### config.mk
export PLATFORM = asap7
export DESIGN_NAME = project_period_counter_gen2
export DESIGN_NICKNAME = d
export VERILOG_FILES = /design/src/rtl/project_period_counter_gen2.sv
export SDC_FILE = /design/constraint.sdc
export NUM_CORES = 1
export LEC_CHECK = 0
export BUFFER_PORTS_ARGS = -buffer_cell BUFx3_ASAP7_75t_R
export CAP_MARGIN = 20
export CORE_ASPECT_RATIO = 1.2
export CORE_MARGIN = 2
export CORE_UTILIZATION = 45
export CORNER = BC
export CTS_BUF_LIST = BUFx4_ASAP7_75t_R BUFx8_ASAP7_75t_R
export DETAILED_ROUTE_END_ITERATION = 7
export PLACE_DENSITY_LB_ADDON = 0.15
export SYNTH_ARGS = -nofsm -noshare
export SYNTH_HDL_FRONTEND = slang
export SYNTH_SLANG_ARGS = --single-unit
export TNS_END_PERCENT = 50
### constraint.sdc
# times in ps, capacitances in fF
create_clock -name i_clk -period 644 [get_ports i_clk]
set_input_delay 128.8 -clock i_clk [delete_from_list [all_inputs] [get_ports i_clk]]
set_output_delay 128.8 -clock i_clk [all_outputs]
set_load 2 [all_outputs]
### src/rtl/project_period_counter_gen2.sv
// ---------------------------------------------------------------------------
// project_period_counter_gen2
//
// PWM timebase counter that can act as a master or as a synchronised slave.
// It counts up, down or up-down against an active period register. That
// register is reloaded from a shadow copy only at period boundaries, so a
// period change never cuts a period short. A prescaler divides the count
// rate. An external sync pulse can phase-load the counter, and a selectable
// one-clock sync pulse is generated for downstream compare units.
//
// Parameters
//   WIDTH           counter / period / compare width
//   PRESCALE_W      prescaler width
//
// Ports
//   i_clk           clock, all state changes on the rising edge
//   i_reset         synchronous active-high reset
//   i_en            counter enable
//   i_mode          00 hold, 01 up, 10 down, 11 up-down
//   i_period        value written into the shadow period register
//   i_period_wr     shadow write strobe
//   i_prescale      counter advances once every i_prescale+1 running clocks
//   i_sync_en       enables o_sync generation
//   i_sync_sel      o_sync source: 00 none, 01 zero, 10 compare_b, 11 period
//   i_compare_b     compare value for sync source 10
//   i_sync_in       external sync pulse
//   i_sync_in_en    enables i_sync_in
//   i_phase         value loaded on an accepted sync-in (clamped to period)
//   o_count         current count
//   o_count_next    value o_count takes at the next tick (combinational)
//   o_dir           0 counting up, 1 counting down
//   o_period_active active period register
//   o_sync          one-clock sync pulse
// ---------------------------------------------------------------------------
module project_period_counter_gen2 #(
  parameter int WIDTH      = 16,
  parameter int PRESCALE_W = 8
) (
  input  logic                  i_clk,
  input  logic                  i_reset,
  input  logic                  i_en,
  input  logic [1:0]            i_mode,
  input  logic [WIDTH-1:0]      i_period,
  input  logic                  i_period_wr,
  input  logic [PRESCALE_W-1:0] i_prescale,
  input  logic                  i_sync_en,
  input  logic [1:0]            i_sync_sel,
  input  logic [WIDTH-1:0]      i_compare_b,
  input  logic                  i_sync_in,
  input  logic                  i_sync_in_en,
  input  logic [WIDTH-1:0]      i_phase,
  output logic [WIDTH-1:0]      o_count,
  output logic [WIDTH-1:0]      o_count_next,
  output logic                  o_dir,
  output logic [WIDTH-1:0]      o_period_active,
  output logic                  o_sync
);

  typedef enum logic [1:0] {
    MODE_HOLD   = 2'b00,
    MODE_UP     = 2'b01,
    MODE_DOWN   = 2'b10,
    MODE_UPDOWN = 2'b11
  } mode_e;

  typedef enum logic [1:0] {
    SYNC_NONE   = 2'b00,
    SYNC_ZERO   = 2'b01,
    SYNC_CMP    = 2'b10,
    SYNC_PERIOD = 2'b11
  } sync_sel_e;

  localparam logic [WIDTH-1:0]      CNT_ONE = WIDTH'(1);
  localparam logic [PRESCALE_W-1:0] PRE_ONE = PRESCALE_W'(1);

  mode_e                  mode;
  sync_sel_e              sync_sel;

  logic [WIDTH-1:0]       count_q;
  logic [WIDTH-1:0]       period_active_q;
  logic [WIDTH-1:0]       shadow_q;
  logic [PRESCALE_W-1:0]  prescale_q;
  logic                   dir_q;
  logic                   sync_q;

  logic                   running;
  logic                   tick;
  logic                   sync_accept;
  logic [WIDTH-1:0]       count_next;
  logic                   dir_next;
  logic                   period_event;
  logic                   sync_match;
  logic [WIDTH-1:0]       phase_load;

  assign mode     = mode_e'(i_mode);
  assign sync_sel = sync_sel_e'(i_sync_sel);

  assign running     = i_en && (mode != MODE_HOLD);
  assign tick        = running && (prescale_q == i_prescale);
  // A sync-in load wins over a tick landing in the same cycle.
  assign sync_accept = running && i_sync_in && i_sync_in_en;

  // Phase loads are clamped so a slave never sits outside its period.
  assign phase_load = (i_phase > period_active_q) ? period_active_q : i_phase;

  // Next-count rules. The comparisons use ">=" / ">" rather than "==" so a
  // counter left above a shrunken period (e.g. after a mode change) still
  // wraps instead of running off to 2^WIDTH.
  // NOTE: every signal assigned here gets a default first, so no path can
  // leave it unassigned and infer a latch.
  always_comb begin
    count_next   = count_q;
    dir_next     = dir_q;
    period_event = 1'b0;
    case (mode)
      MODE_UP: begin
        dir_next = 1'b0;
        if (count_q >= period_active_q) begin
          count_next   = '0;
          period_event = 1'b1;
        end else begin
          count_next = count_q + CNT_ONE;
        end
      end
      MODE_DOWN: begin
        dir_next = 1'b1;
        if (count_q == '0 || count_q > period_active_q) begin
          count_next   = shadow_q;
          period_event = 1'b1;
        end else begin
          count_next = count_q - CNT_ONE;
        end
      end
      MODE_UPDOWN: begin
        if (!dir_q) begin
          // Turn at the top without repeating the peak value.
          if (count_q >= period_active_q) begin
            count_next = (period_active_q == '0) ? '0 : period_active_q - CNT_ONE;
            dir_next   = 1'b1;
          end else begin
            count_next = count_q + CNT_ONE;
          end
        end else begin
          // The period boundary of a triangle is its valley.
          if (count_q == '0) begin
            count_next   = (shadow_q == '0) ? '0 : CNT_ONE;
            dir_next     = 1'b0;
            period_event = 1'b1;
          end else begin
            count_next = count_q - CNT_ONE;
          end
        end
      end
      default: begin
        count_next = count_q;
        dir_next   = dir_q;
      end
    endcase
  end

  always_comb begin
    sync_match = 1'b0;
    case (sync_sel)
      SYNC_ZERO:   sync_match = (count_next == '0);
      SYNC_CMP:    sync_match = (count_next == i_compare_b);
      SYNC_PERIOD: sync_match = (count_next == period_active_q);
      default:     sync_match = 1'b0;
    endcase
  end

  // NOTE: all state uses non-blocking assignments and a synchronous reset,
  // so every register samples the same pre-edge values.
  always_ff @(posedge i_clk) begin
    if (i_reset) begin
      count_q         <= '0;
      dir_q           <= 1'b0;
      shadow_q        <= '0;
      period_active_q <= '0;
      prescale_q      <= '0;
      sync_q          <= 1'b0;
    end else begin
      if (i_period_wr) begin
        shadow_q <= i_period;
      end

      if (!running) begin
        // While stopped the period is free to follow the shadow, so a
        // fresh configuration is in force as soon as counting starts.
        prescale_q      <= '0;
        period_active_q <= shadow_q;
        sync_q          <= 1'b0;
      end else if (sync_accept) begin
        count_q    <= phase_load;
        prescale_q <= '0;
        sync_q     <= 1'b0;
        if (mode == MODE_UPDOWN) begin
          if (phase_load == period_active_q) begin
            dir_q <= 1'b1;
          end else if (phase_load == '0) begin
            dir_q <= 1'b0;
          end
        end
      end else if (tick) begin
        count_q    <= count_next;
        dir_q      <= dir_next;
        prescale_q <= '0;
        sync_q     <= i_sync_en && sync_match;
        if (period_event) begin
          period_active_q <= shadow_q;
        end
      end else begin
        prescale_q <= prescale_q + PRE_ONE;
        sync_q     <= 1'b0;
      end
    end
  end

  assign o_count         = count_q;
  assign o_count_next    = count_next;
  assign o_dir           = dir_q;
  assign o_period_active = period_active_q;
  assign o_sync          = sync_q;

endmodule

==> Word level (Yosys, flattened, before mapping) <==
Index checks and enable logic that the tools add are counted.
{ "classes": {"addsub": 4, "mul": 0, "div_mod_pow": 0, "magnitude_cmp": 3, "eq_ne": 15, "shift": 0, "muxes": 29, "bitwise_logic": 2, "n_reduce_logical": 19} }
{ "ops": {"columns": ["op", "count"], "rows": [
  ["16-bit two-way mux", 13],
  ["16-bit zero test", 5],
  ["16-bit == test", 3],
  ["16-bit one-hot mux with 3 select lines", 1],
  ["16-bit > comparator", 2],
  ["16-bit by 1-bit subtractor with 16-bit output, second input constant", 2],
  ["16-bit by 1-bit adder with 16-bit output, second input constant", 1],
  ["16-bit greater-or-equal comparator", 1],
  ["1-bit two-way mux", 12],
  ["1-bit one-hot mux with 3 select lines", 3],
  ["8-bit by 1-bit adder with 8-bit output, second input constant", 1],
  ["2-bit == test, second input constant", 4],
  ["8-bit == test", 1],
  ["4-bit OR reduction", 2],
  ["2-bit by 1-bit inequality test with 1-bit output, second input constant", 3],
  ["1-bit logical AND", 5],
  ["5-bit AND reduction", 1],
  ["2-bit by 1-bit == test with 1-bit output, second input constant", 2],
  ["2-bit nonzero test", 2],
  ["3-bit by 1-bit inequality test with 1-bit output, second input constant", 1],
  ["3-bit AND reduction", 1],
  ["3-bit nonzero test", 1],
  ["2-bit inequality test, second input constant", 1],
  ["1-bit inverter", 2],
  ["other kinds (2)", 2]
]} }
{ "totals": {"ff_bits": 58, "latchBits": 0, "mem_bits_rw": 0, "romBits": 0, "inputBits": 67, "word_cells": 78, "mem_count": 0} }

==> Logic depth before layout (Yosys ltp) <==
Gate-level depths: netlist of the first run.
{ "logic_depth": {"ltp_word": 8, "ltp_mapped": 16} }

==> Worst setup path before layout of the first run <==
Ideal clock, no wire load.
{ "synth_timing": {"path_type": "register to output", "start": "register count_q[2] (netlist: o_count[2])", "end": "output o_count_next[7]", "t_arrival_ps": 294.1, "required_ps": 515.2, "path_slack_ps": 221.1, "stages_incl_launch_ff": 13, "path_buffers": 3, "cell_sequence": "DFFHQNx1 BUFx4f XNOR2x2 OA211x2 AO22x1 AO21x1 BUFx3 AO21x2 BUFx3 OA211x2 OR3x1 OA211x2 INVx1"} }
{ "synth_between": {"elab_chain_cells": 4, "word_cells_on_any_way": 12, "classes_between": "add/sub: 2; order compare: 2; mux: 6; reduce/logical: 2"} }
{ "synth_lines": {"columns": ["element", "line", "rtl"], "rows": [
  ["start, declared", "79", "logic [WIDTH-1:0] count_q;"],
  ["start signal, assigned", "193", "count_q <= phase_load;"],
  ["start signal, assigned", "204", "count_q <= count_next;"],
  ["16-bit by 1-bit adder with 16-bit output (tied with other cells)", "122, 141", null],
  ["16-bit two-way mux (tied with other cells)", "137", "if (count_q >= period_active_q) begin"],
  ["16-bit two-way mux (on tied branches)", "135, 127", null],
  ["16-bit one-hot mux with 3 select lines (*)", "115", "case (mode)"],
  ["end, declared", "53", "output logic [WIDTH-1:0] o_count_next,"]
]} }
Mark *: on every way between the ends. The rest lies on a longest branch, timed or not.

==> Worst setup path after layout of the first run <==
{ "layout_timing": {"start": "register count_q[12] (netlist: o_count[12])", "end": "output o_count_next[13]"} }
Same word-level chain as after synthesis.

==> run metrics, run 1 <==
outcome=finished, final reports clean; Via Count=roughly 9.3k; Hold Path Depth=2; worst min path class=reg2reg; CTS Hold Bufs=0; Root Buffer=BUFx4; Psw=around 200 uW; total die area=approximately 370 um^2; leakage power=approximately 78 nW; Yosys top cell area share=between 15 and 20%; Clk pwr share=20.4%; Total Routing Usage GR=10.8%; reg2reg end=o_sync$_SDFF_PP0_; Critical Path RT=about 520 ps; Slew @ Worst Pin=about 240 ps; clock tree buffer depth=2; via/cell ratio=around 8.6; DRC Markers=0; drt initial violations=around 200; register area share after synthesis=roughly 16%; crit-path cells=XNOR2x1, AND4x1, OA21x2, AOI211x1, BUFx3, OA211x2, OR2x2, AO21x1, OA211x2, INVx1, BUFx3; Core Region=about 220 um^2; Seq cells post-synth=between 50 and 60; Post-synth top cells=NAND2x1, OA211x2, INVx1; total wire length=~3.5 mm; Post CTS Setup Buffer Count=0; most used flip-flop cell after synthesis=DFFHQNx1; asr flop ratio synth=0%; Die Height=approximately 21 um; Cell Int Power=around 320 uW; Site Rows=60; Area Overhead vs Synth=8.73%; cell area after synthesis=103 um^2; routed length on M4=about 450 um; Routed Antenna Nets=0; PortBufs=approximately 120; max-cap viol count=0; DRT Pass-1 Iters=4; TNS Setup=0 ps; crit share post-route=85.7%; Sw Ratio=between 30% and 40%; Wirelength per Cell=between 3 and 4 um; overflow left after global routing=0; RSZ-0062 raised after global routing=false; Synth area leader=DFFHQNx1; Worst path slowest cell=DFFHQNx1; startpoint types=register; fmax=around 1.8 GHz; Synth cell types=44; CTS tree=done; Power per Cell Area=4740 nW/um^2; Max stage delay on crit path=around 73 ps; M2 Routed Length=approximately 1.2 mm; hold path endpoint=prescale_q[6]$_SDFF_PP0_; Peak VDD IR=between 1 and 1.5 mV; vias in the first global route=between 8k and 9k; crit end category=output port; # diodes=0; CP top delay family=compound AO/OA/AOI/OAI gates; starting density of the core=around 46%; clock skew=between 3 and 4 ps; critical path buffer and inverter count=3; final core occ=50.2%; cts repair resizes=0; post-synthesis cell count=~900; register area=approximately 17 um^2; Die Width=approximately 18 um; io pins=around 120; synth top area cells=DFFHQNx1, OA211x2, NAND2x1; CTS clk-pin slew, worst paths=between 15 and 20 ps; gp weighted congestion=0.628; worst skew pair latency=between 40 and 50 ps; Final Hold Vio Count=0; Setup-failing EPs final=0; Final nets=roughly 1.0k; first-pass GRT wire length=around 5.0 mm; share of cells above drive strength 1=44.1%; combinational share of power=between 40% and 50%; Register-to-Register Path Depth=13; Worst R2R Setup Slack=about 190 ps; Reg-to-Reg Start=o_count[12]$_SDFFE_PP0P_; start point of the worst hold path=prescale_q[6]$_SDFF_PP0_; Critical Path AT=~420 ps; count leader, synth=NAND2x1; H-tree Lvls=3; Period minus WS final=about 550 ps; sequential share of power=a little under a third; CP Max Fanout=25; Detail Placement HPWL=roughly 2.7 mm; Sinks on Clock Net=between 50 and 60; Avg Cell Area, Syn=around 0.11 um^2; CTS Buf Count=9; Multi-input gate area=75.8 um^2; Rel. slew slack=roughly 25%; fin. max-slew vios=0; yosys warns=1; M3 wire len=between 1.5 and 2 mm; Crit Path Class=reg2out; fillcell total=1244; largest net degree at the start of global routing=slightly above 40; Syn Nets=969; pre-CTS WS=153 ps; Setup WS post-layout=92.3 ps
metrics by stage:
stage	cells	hold slack [ps]	instance area, um^2	total power [mW]
2_1_floorplan	902	47.6	103	0.374
3_3_place_gp	1062	49.1	110	0.422
3_5_place_dp	1062	49.5	110	0.422
4_1_cts	1077	50.0	112	0.527
5_1_grt	1077	51.0	112	0.540
6_report	1077	49.7	112	0.529
power by group through the flow:
stage / registers [mW] / clock network, mW / logic (mW)
2_1_floorplan: 0.154 / 0 / 0.221
3_3_place_gp: 0.168 / 0 / 0.254
3_5_place_dp: 0.168 / 0 / 0.254
4_1_cts: 0.163 / 0.109 / 0.254
5_1_grt: 0.164 / 0.113 / 0.263
6_report: 0.164 / 0.108 / 0.257
how the worst max path moves through the flow:
stage,start,end,slack [ps],cells past startpoint
after global routing,o_period_active[15]$_SDFFE_PP0P_,o_count_next[13],87,11
after CTS,o_count[12]$_SDFFE_PP0P_,o_count_next[13],100,11
after detailed placement,o_count[12]$_SDFFE_PP0P_,o_count_next[13],153,11
after global placement,o_count[12]$_SDFFE_PP0P_,o_count_next[13],152,11
final,o_count[12]$_SDFFE_PP0P_,o_count_next[13],92,11
after floorplan,o_count[2]$_SDFFE_PP0P_,o_count_next[7],221,12
sequential cells by signal (all words and copies together) (netlist names):
| name | flops |
|---|---|
| o_count | 16 |
| o_period_active | 16 |
| shadow_q | 16 |
| prescale_q | 8 |
| o_dir | 1 |
| o_sync | 1 |
routing by layer:
layer / vias up / global-route usage (%) / share of wire [%]
M7: - / 0 / 0
M6: 0 / 0 / 0
M5: 0 / 3.18 / 4.3
M4: 131 / 4.36 / 13
M3: 815 / 23.0 / 50
M2: 5034 / 21.9 / 33
M1: 3322 / - / -
final cells by class:
class,count,share of cell area [%]
multi-input combinational,692,68.0
tap,120,3.14
sequential,58,15.2
clock inverter,4,0.288
timing repair buffer,120,9.41
inverter,72,2.86
clock buffer,11,1.14
placed cells by master, fill, tap and decap left out, types with 35 or more instances in the layout:
cell      instances
NAND2x1          81
AND2x2           56
INVx1            70
NOR2x1           50
BUFx3           120
AO21x1           54
XNOR2x2          40
OA21x2           57
OA211x2          71
DFFHQNx1         58
OR3x1            35
worst register-to-register path: cells and delay by family (launching register included):
family                 cells  stage delay (ps)
buffers and inverters      1               24
flip-flops                 1               73
AO/OA/AOI/OAI              6              177
XOR/XNOR                   1               29
AND/OR/NAND/NOR            5              143
kinds of logic (layout without fill, tap and decap cells):
kind of cell	after synthesis	in the layout	share of synthesized area, %
fa+ha+maj	2	2	0.256
xor+xnor	58	58	9.13
simple gates	342	342	31.3
flops	58	58	16.5
buf+inv	152	207	9.58
compound gates	290	290	33.3
Power figures use the tool's default switching activity.
==> run 2, diff against run 1 <==
- clock period: 644 -> 620 ps (I/O delays scaled with it)
==> run metrics, run 2 (synthesized netlist as in run 1, its figures left out) <==
outcome=finished, final reports clean; Period minus WS final=~550 ps; clock skew=2.69 ps (-0.826 ps); CTS Buf Count=9 (unchanged); fin. max-slew vios=0 (unchanged); crit share post-route=approximately nine tenths; most frequent cells in the layout=BUFx3, NAND2x1, OA211x2, INVx1, DFFHQNx1; TNS Setup=0 ps (unchanged); max-cap viol count=0 (unchanged); Peak VDD IR=1.29 mV (+27%); commonest non-fill, non-tap cell in the layout=BUFx3; Rel. slew slack=42.6% (+17 points); Sw Ratio=39.4% (+0.43 points); sequential share of power=31.2% (+0.3 points); largest net degree at the start of global routing=41 (unchanged); CP Max Fanout=25 (unchanged); PortBufs=116 (unchanged); Root Buffer=BUFx4; fmax=between 1.5 and 2 GHz; combinational share of power=49.7% (+1.0 points); gp weighted congestion=0.628 (about the same); Die Height=20.5 um (unchanged); H-tree Lvls=3 (unchanged); Core Region=222 um^2 (unchanged); routed length on M4=444 um (-0.45%); share of cells above drive strength 1=44.3% (+0.23 points); Cell Int Power=328 uW (+1.8%); startpoint types=register; drt initial violations=245 (+26%); Setup-failing EPs final=0 (unchanged); worst skew pair latency=47 ps (about the same); DRC Markers=0 (unchanged); Area Overhead vs Synth=9.11%; Total Routing Usage GR=10.9% (+0.062 points); total die area=365 um^2 (unchanged); Detail Placement HPWL=2.73 mm (+0.63%); Critical Path AT=428 ps (+5 ps); CTS Hold Bufs=0 (unchanged); Routed Antenna Nets=0 (unchanged); Die Width=17.8 um (unchanged); M3 wire len=1.72 mm (-1.1%); crit end category=output port; Final Power=542 uW (+2.5%); CTS tree=done; io pins=117 (unchanged); first-pass GRT wire length=4.98 mm (about the same); Final nets=1024 (+0.39%); Wirelength per Cell=3.22 um (-0.54%); Post CTS Setup Buffer Count=0 (unchanged); Final Hold Vio Count=0 (unchanged); Power per Cell Area=4840 nW/um^2 (+2.2%); vias in the first global route=8010 (-1.7%); starting density of the core=46.2% (unchanged); Sinks on Clock Net=58 (unchanged); RSZ-0062 raised after global routing=false; Critical Path RT=496 ps (-19 ps); worst min path class=reg2reg; cts repair resizes=0 (unchanged); total wire length=3.48 mm (-0.17%); M2 Routed Length=1.16 mm (+0.61%); Slew @ Worst Pin=184 ps (-55.3 ps); Site Rows=60 (unchanged); via/cell ratio=8.63 (about the same); Crit Path Class=reg2out; CTS clk-pin slew, worst paths=16 ps (-2 ps); overflow left after global routing=0 (unchanged); # diodes=0 (unchanged); Via Count=9330 (+0.30%); Psw=214 uW (+3.6%); clock tree buffer depth=2 (unchanged); leakage power=78.2 nW (+0.69%); DRT Pass-1 Iters=4 (unchanged); Clk pwr share=19.1% (-1.3 points)
## run 2: worst paths after layout
| check | from | endpoint | slack [ps] | cells after the start |
|---|---|---|---|---|
| worst max register to register | o_count[8]$_SDFFE_PP0P_ | o_sync$_SDFF_PP0_ | 167 | 12 |
| worst min register to register | prescale_q[6]$_SDFF_PP0_ | prescale_q[6]$_SDFF_PP0_ | 50 | 2 |
| worst min-delay path | prescale_q[6]$_SDFF_PP0_ | prescale_q[6]$_SDFF_PP0_ | 50 | 2 |
| worst max-delay path | o_count[8]$_SDFFE_PP0P_ | o_count_next[13] | 68 | 10 |
## run 2: final cells by class
type                    count  area, um^2
multi-input cells         692        75.8
well taps                 120        3.50
clock buffers              10        1.09
clock inverters             5       0.365
flip-flops and latches     58        16.9
fillers                  1275         110
inverters                  72        3.19
repair buffers            124        11.0
## run 2: stage by stage
step	setup WS, ps	utilization, %	hold WS [ps]	instances	cell area (um^2)
after floorplan	202	-	47.6	902	103
after global placement	135	49.6	49.5	1065	110
after detailed placement	134	49.6	49.1	1065	110
after CTS	80.8	50.2	49.8	1080	112
after global routing	62.7	50.4	51.4	1081	112
final	68.2	50.4	50.1	1081	112
## run 2: metal layers
layer / global-route usage, % / vias up / part of all wire [%]
M3: 23.0 / 882 / 49
M1: - / 3332 / -
M6: 0 / 0 / 0
M5: 3.38 / 0 / 4.5
M4: 3.88 / 144 / 13
M2: 22.6 / 4972 / 33
M7: 0 / - / 0
## run 2: worst max-delay path: stages (launching register included)
cell      delay (ps)
DFFHQNx1          77
INVx1             32
AOI22x1           26
AND5x1            56
NAND2x1           13
OA211x2           53
OR2x2             31
AO21x1            18
OA211x2           34
INVx1              9
BUFx3             14
## run 2: power by group through the flow
| stage | registers (mW) | clock network [mW] | logic, mW |
|---|---|---|---|
| detailed placement | 0.173 | 0 | 0.266 |
| floorplan | 0.159 | 0 | 0.229 |
| finish | 0.169 | 0.104 | 0.269 |
| CTS | 0.168 | 0.105 | 0.266 |
| global placement | 0.173 | 0 | 0.266 |
| global route | 0.169 | 0.109 | 0.276 |
==> run 3, diff against run 2 <==
==> constraint.sdc (replaced) <==
# times in ps, capacitances in fF
create_clock -name i_clk -period 620 [get_ports i_clk]
set_input_delay 186 -clock i_clk [delete_from_list [all_inputs] [get_ports i_clk]]
set_output_delay 186 -clock i_clk [all_outputs]
set_load 2 [all_outputs]
==> run metrics, run 3 (synthesized netlist as in run 1, its figures left out) <==
critical path buffer and inverter count=2 (-1); Final Power=551 uW (+1.6%); Power per Cell Area=4850 nW/um^2 (about the same); startpoint types=register; # diodes=0 (unchanged); io pins=117 (unchanged); reg2reg end=o_period_active[10]$_SDFFE_PP0P_; Wirelength per Cell=3.09 um (-4.1%); Critical Path RT=434 ps (-62 ps); Site Rows=60 (unchanged); PortBufs=116 (unchanged); Final nets=1044 (+2.0%); Rel. slew slack=36.9% (-5.7 points); total die area=365 um^2 (unchanged); worst skew pair latency=46 ps (about the same); crit end category=output port; CTS Buf Count=9 (unchanged); Core Region=222 um^2 (unchanged); Crit Path Class=reg2out; fmax=1.69 GHz (-6.9%); crit-path cells=XNOR2x2, AND4x1, AND5x1, NAND2x1, OA211x2, OR2x2, AO21x1, OA211x2, INVx1, BUFx3; leakage power=80.2 nW (+2.5%); CP top delay family=simple AND/OR/NAND/NOR gates; share of cells above drive strength 1=45.5% (+1.2 points); most frequent CP cell=OA211x2; total wire length=3.41 mm (-2.2%); clock skew=3.15 ps (+0.459 ps); Sinks on Clock Net=58 (unchanged); Via Count=9260 (-0.75%); CTS clk-pin slew, worst paths=15 ps (about the same); Reg-to-Reg Start=o_count[5]$_SDFFE_PP0P_; fin. max-slew vios=0 (unchanged); clock tree buffer depth=2 (unchanged); Max stage delay on crit path=63 ps (-14 ps); Slew @ Worst Pin=202 ps (+18.1 ps); Detail Placement HPWL=2.73 mm (about the same); Total Routing Usage GR=10.7% (-0.21 points); Post CTS Setup Buffer Count=0 (unchanged); RSZ-0062 raised after global routing=false; fillcell total=1243 (-2.5%); Area Overhead vs Synth=10.8%; via/cell ratio=8.40 (-2.6%); H-tree Lvls=3 (unchanged); Critical path origin=o_count[15]$_SDFFE_PP0P_; Most Crowded Layer GR=M3; CTS tree=done; cts repair resizes=0 (unchanged); DRT Pass-1 Iters=4 (unchanged); routing usage on M4=4.23% (+0.36 points); starting density of the core=46.2% (unchanged); M2 GRT Util=21.9% (-0.67 points); Worst path slowest cell=DFFHQNx1; first-pass GRT wire length=4.93 mm (-0.96%); outcome=finished, final reports clean; CP Max Fanout=25 (unchanged); Levels on crit path=10 (unchanged); Die Width=17.8 um (unchanged); largest net degree at the start of global routing=41 (unchanged); worst min path class=reg2reg; Die Height=20.5 um (unchanged); CTS Hold Bufs=0 (unchanged); crit path capture=o_count_next[13]; crit share post-route=95.6% (+6.6 points); most frequent cells in the layout=BUFx3, NAND2x1, OA211x2, INVx1, DFFHQNx1; Register-to-Register Path Depth=11 (-1); M3 GRT Util=22.3% (-0.66 points); DRC Markers=0 (unchanged); gp weighted congestion=0.609 (-3.0%); Setup-failing EPs final=0 (unchanged); Critical Path AT=407 ps (-21 ps); drt initial violations=239 (-2.4%); Period minus WS final=593 ps (+41.2 ps); overflow left after global routing=0 (unchanged); commonest non-fill, non-tap cell in the layout=BUFx3; TNS Setup=0 ps (unchanged); vias in the first global route=7999 (-0.14%); Worst R2R Setup Slack=176 ps (+9 ps); Final Hold Vio Count=0 (unchanged); Root Buffer=BUFx4; Routed Antenna Nets=0 (unchanged); max-cap viol count=0 (unchanged); Peak VDD IR=1.31 mV (+1.7%)
## run 3: cell types whose count changed in the layout (fill, tap and decap cells not counted)
cell     before  now
BUFx12f       1    0
BUFx3       123  144
BUFx4         9   12
INVx4         1    0
INVx5         1    0
## run 3: metal layers
metal | routed length (um) | vias to the layer above | share of wire (%)
M7 | 2 | - | 0.059
M6 | 0 | 2 | 0
M5 | 164 | 2 | 4.8
M4 | 425 | 149 | 12
M3 | 1660 | 770 | 49
M2 | 1160 | 4964 | 34
M1 | - | 3373 | -
## run 3: final cells by class
| class | count | area (um^2) | share of cell area [%] |
|---|---|---|---|
| tap | 120 | 3.50 | 3.08 |
| clock buffer | 13 | 1.40 | 1.23 |
| multi-input combinational | 692 | 75.8 | 66.7 |
| sequential | 58 | 16.9 | 14.9 |
| inverter | 72 | 3.19 | 2.81 |
| clock inverter | 3 | 0.175 | 0.154 |
| timing repair buffer | 144 | 12.6 | 11.1 |
## run 3: power by group
part	leakage, nW	total (mW)	switching, mW	internal [mW]
Sequential	9.43	0.163	0.0140	0.149
Combinational	69.6	0.281	0.143	0.138
Clock	1.16	0.106	0.0520	0.0545
Total	80.2	0.551	0.209	0.342
## run 3: worst min path at each step
| stage | from | end | slack (ps) | depth (start not counted) |
|---|---|---|---|---|
| 3_5_place_dp | prescale_q[6]$_SDFF_PP0_ | prescale_q[6]$_SDFF_PP0_ | 49 | 2 |
| 3_3_place_gp | prescale_q[6]$_SDFF_PP0_ | prescale_q[6]$_SDFF_PP0_ | 49 | 2 |
| 6_report | prescale_q[6]$_SDFF_PP0_ | prescale_q[6]$_SDFF_PP0_ | 50 | 2 |
| 4_1_cts | prescale_q[6]$_SDFF_PP0_ | prescale_q[6]$_SDFF_PP0_ | 50 | 2 |
| 2_1_floorplan | prescale_q[6]$_SDFF_PP0_ | prescale_q[6]$_SDFF_PP0_ | 48 | 2 |
| 5_1_grt | prescale_q[6]$_SDFF_PP0_ | prescale_q[6]$_SDFF_PP0_ | 52 | 2 |
## run 3: metrics by stage
| stage | hold WS [ps] | instance area (um^2) | util (%) | cells | setup slack, ps |
|---|---|---|---|---|---|
| floorplan | 47.6 | 103 | - | 902 | 88.5 |
| global placement | 49.1 | 112 | 50.4 | 1086 | 59.3 |
| detailed placement | 49.0 | 112 | 50.4 | 1086 | 58.0 |
| CTS | 49.5 | 114 | 51.1 | 1102 | 35.8 |
| global route | 51.5 | 114 | 51.1 | 1102 | 20.0 |
| finish | 49.7 | 114 | 51.1 | 1102 | 27.0 |
## run 3: worst reg2reg max path, stage by stage (launching register included)
cell and delay, ps:
DFFHQNx1 66, INVx1 41, OA211x2 28, AO22x1 21, AOI21x1 12, BUFx3 25, OA21x2 41, AND2x2 25
OR3x1 23, OAI21x1 10, AO21x1 95, OA211x2 49
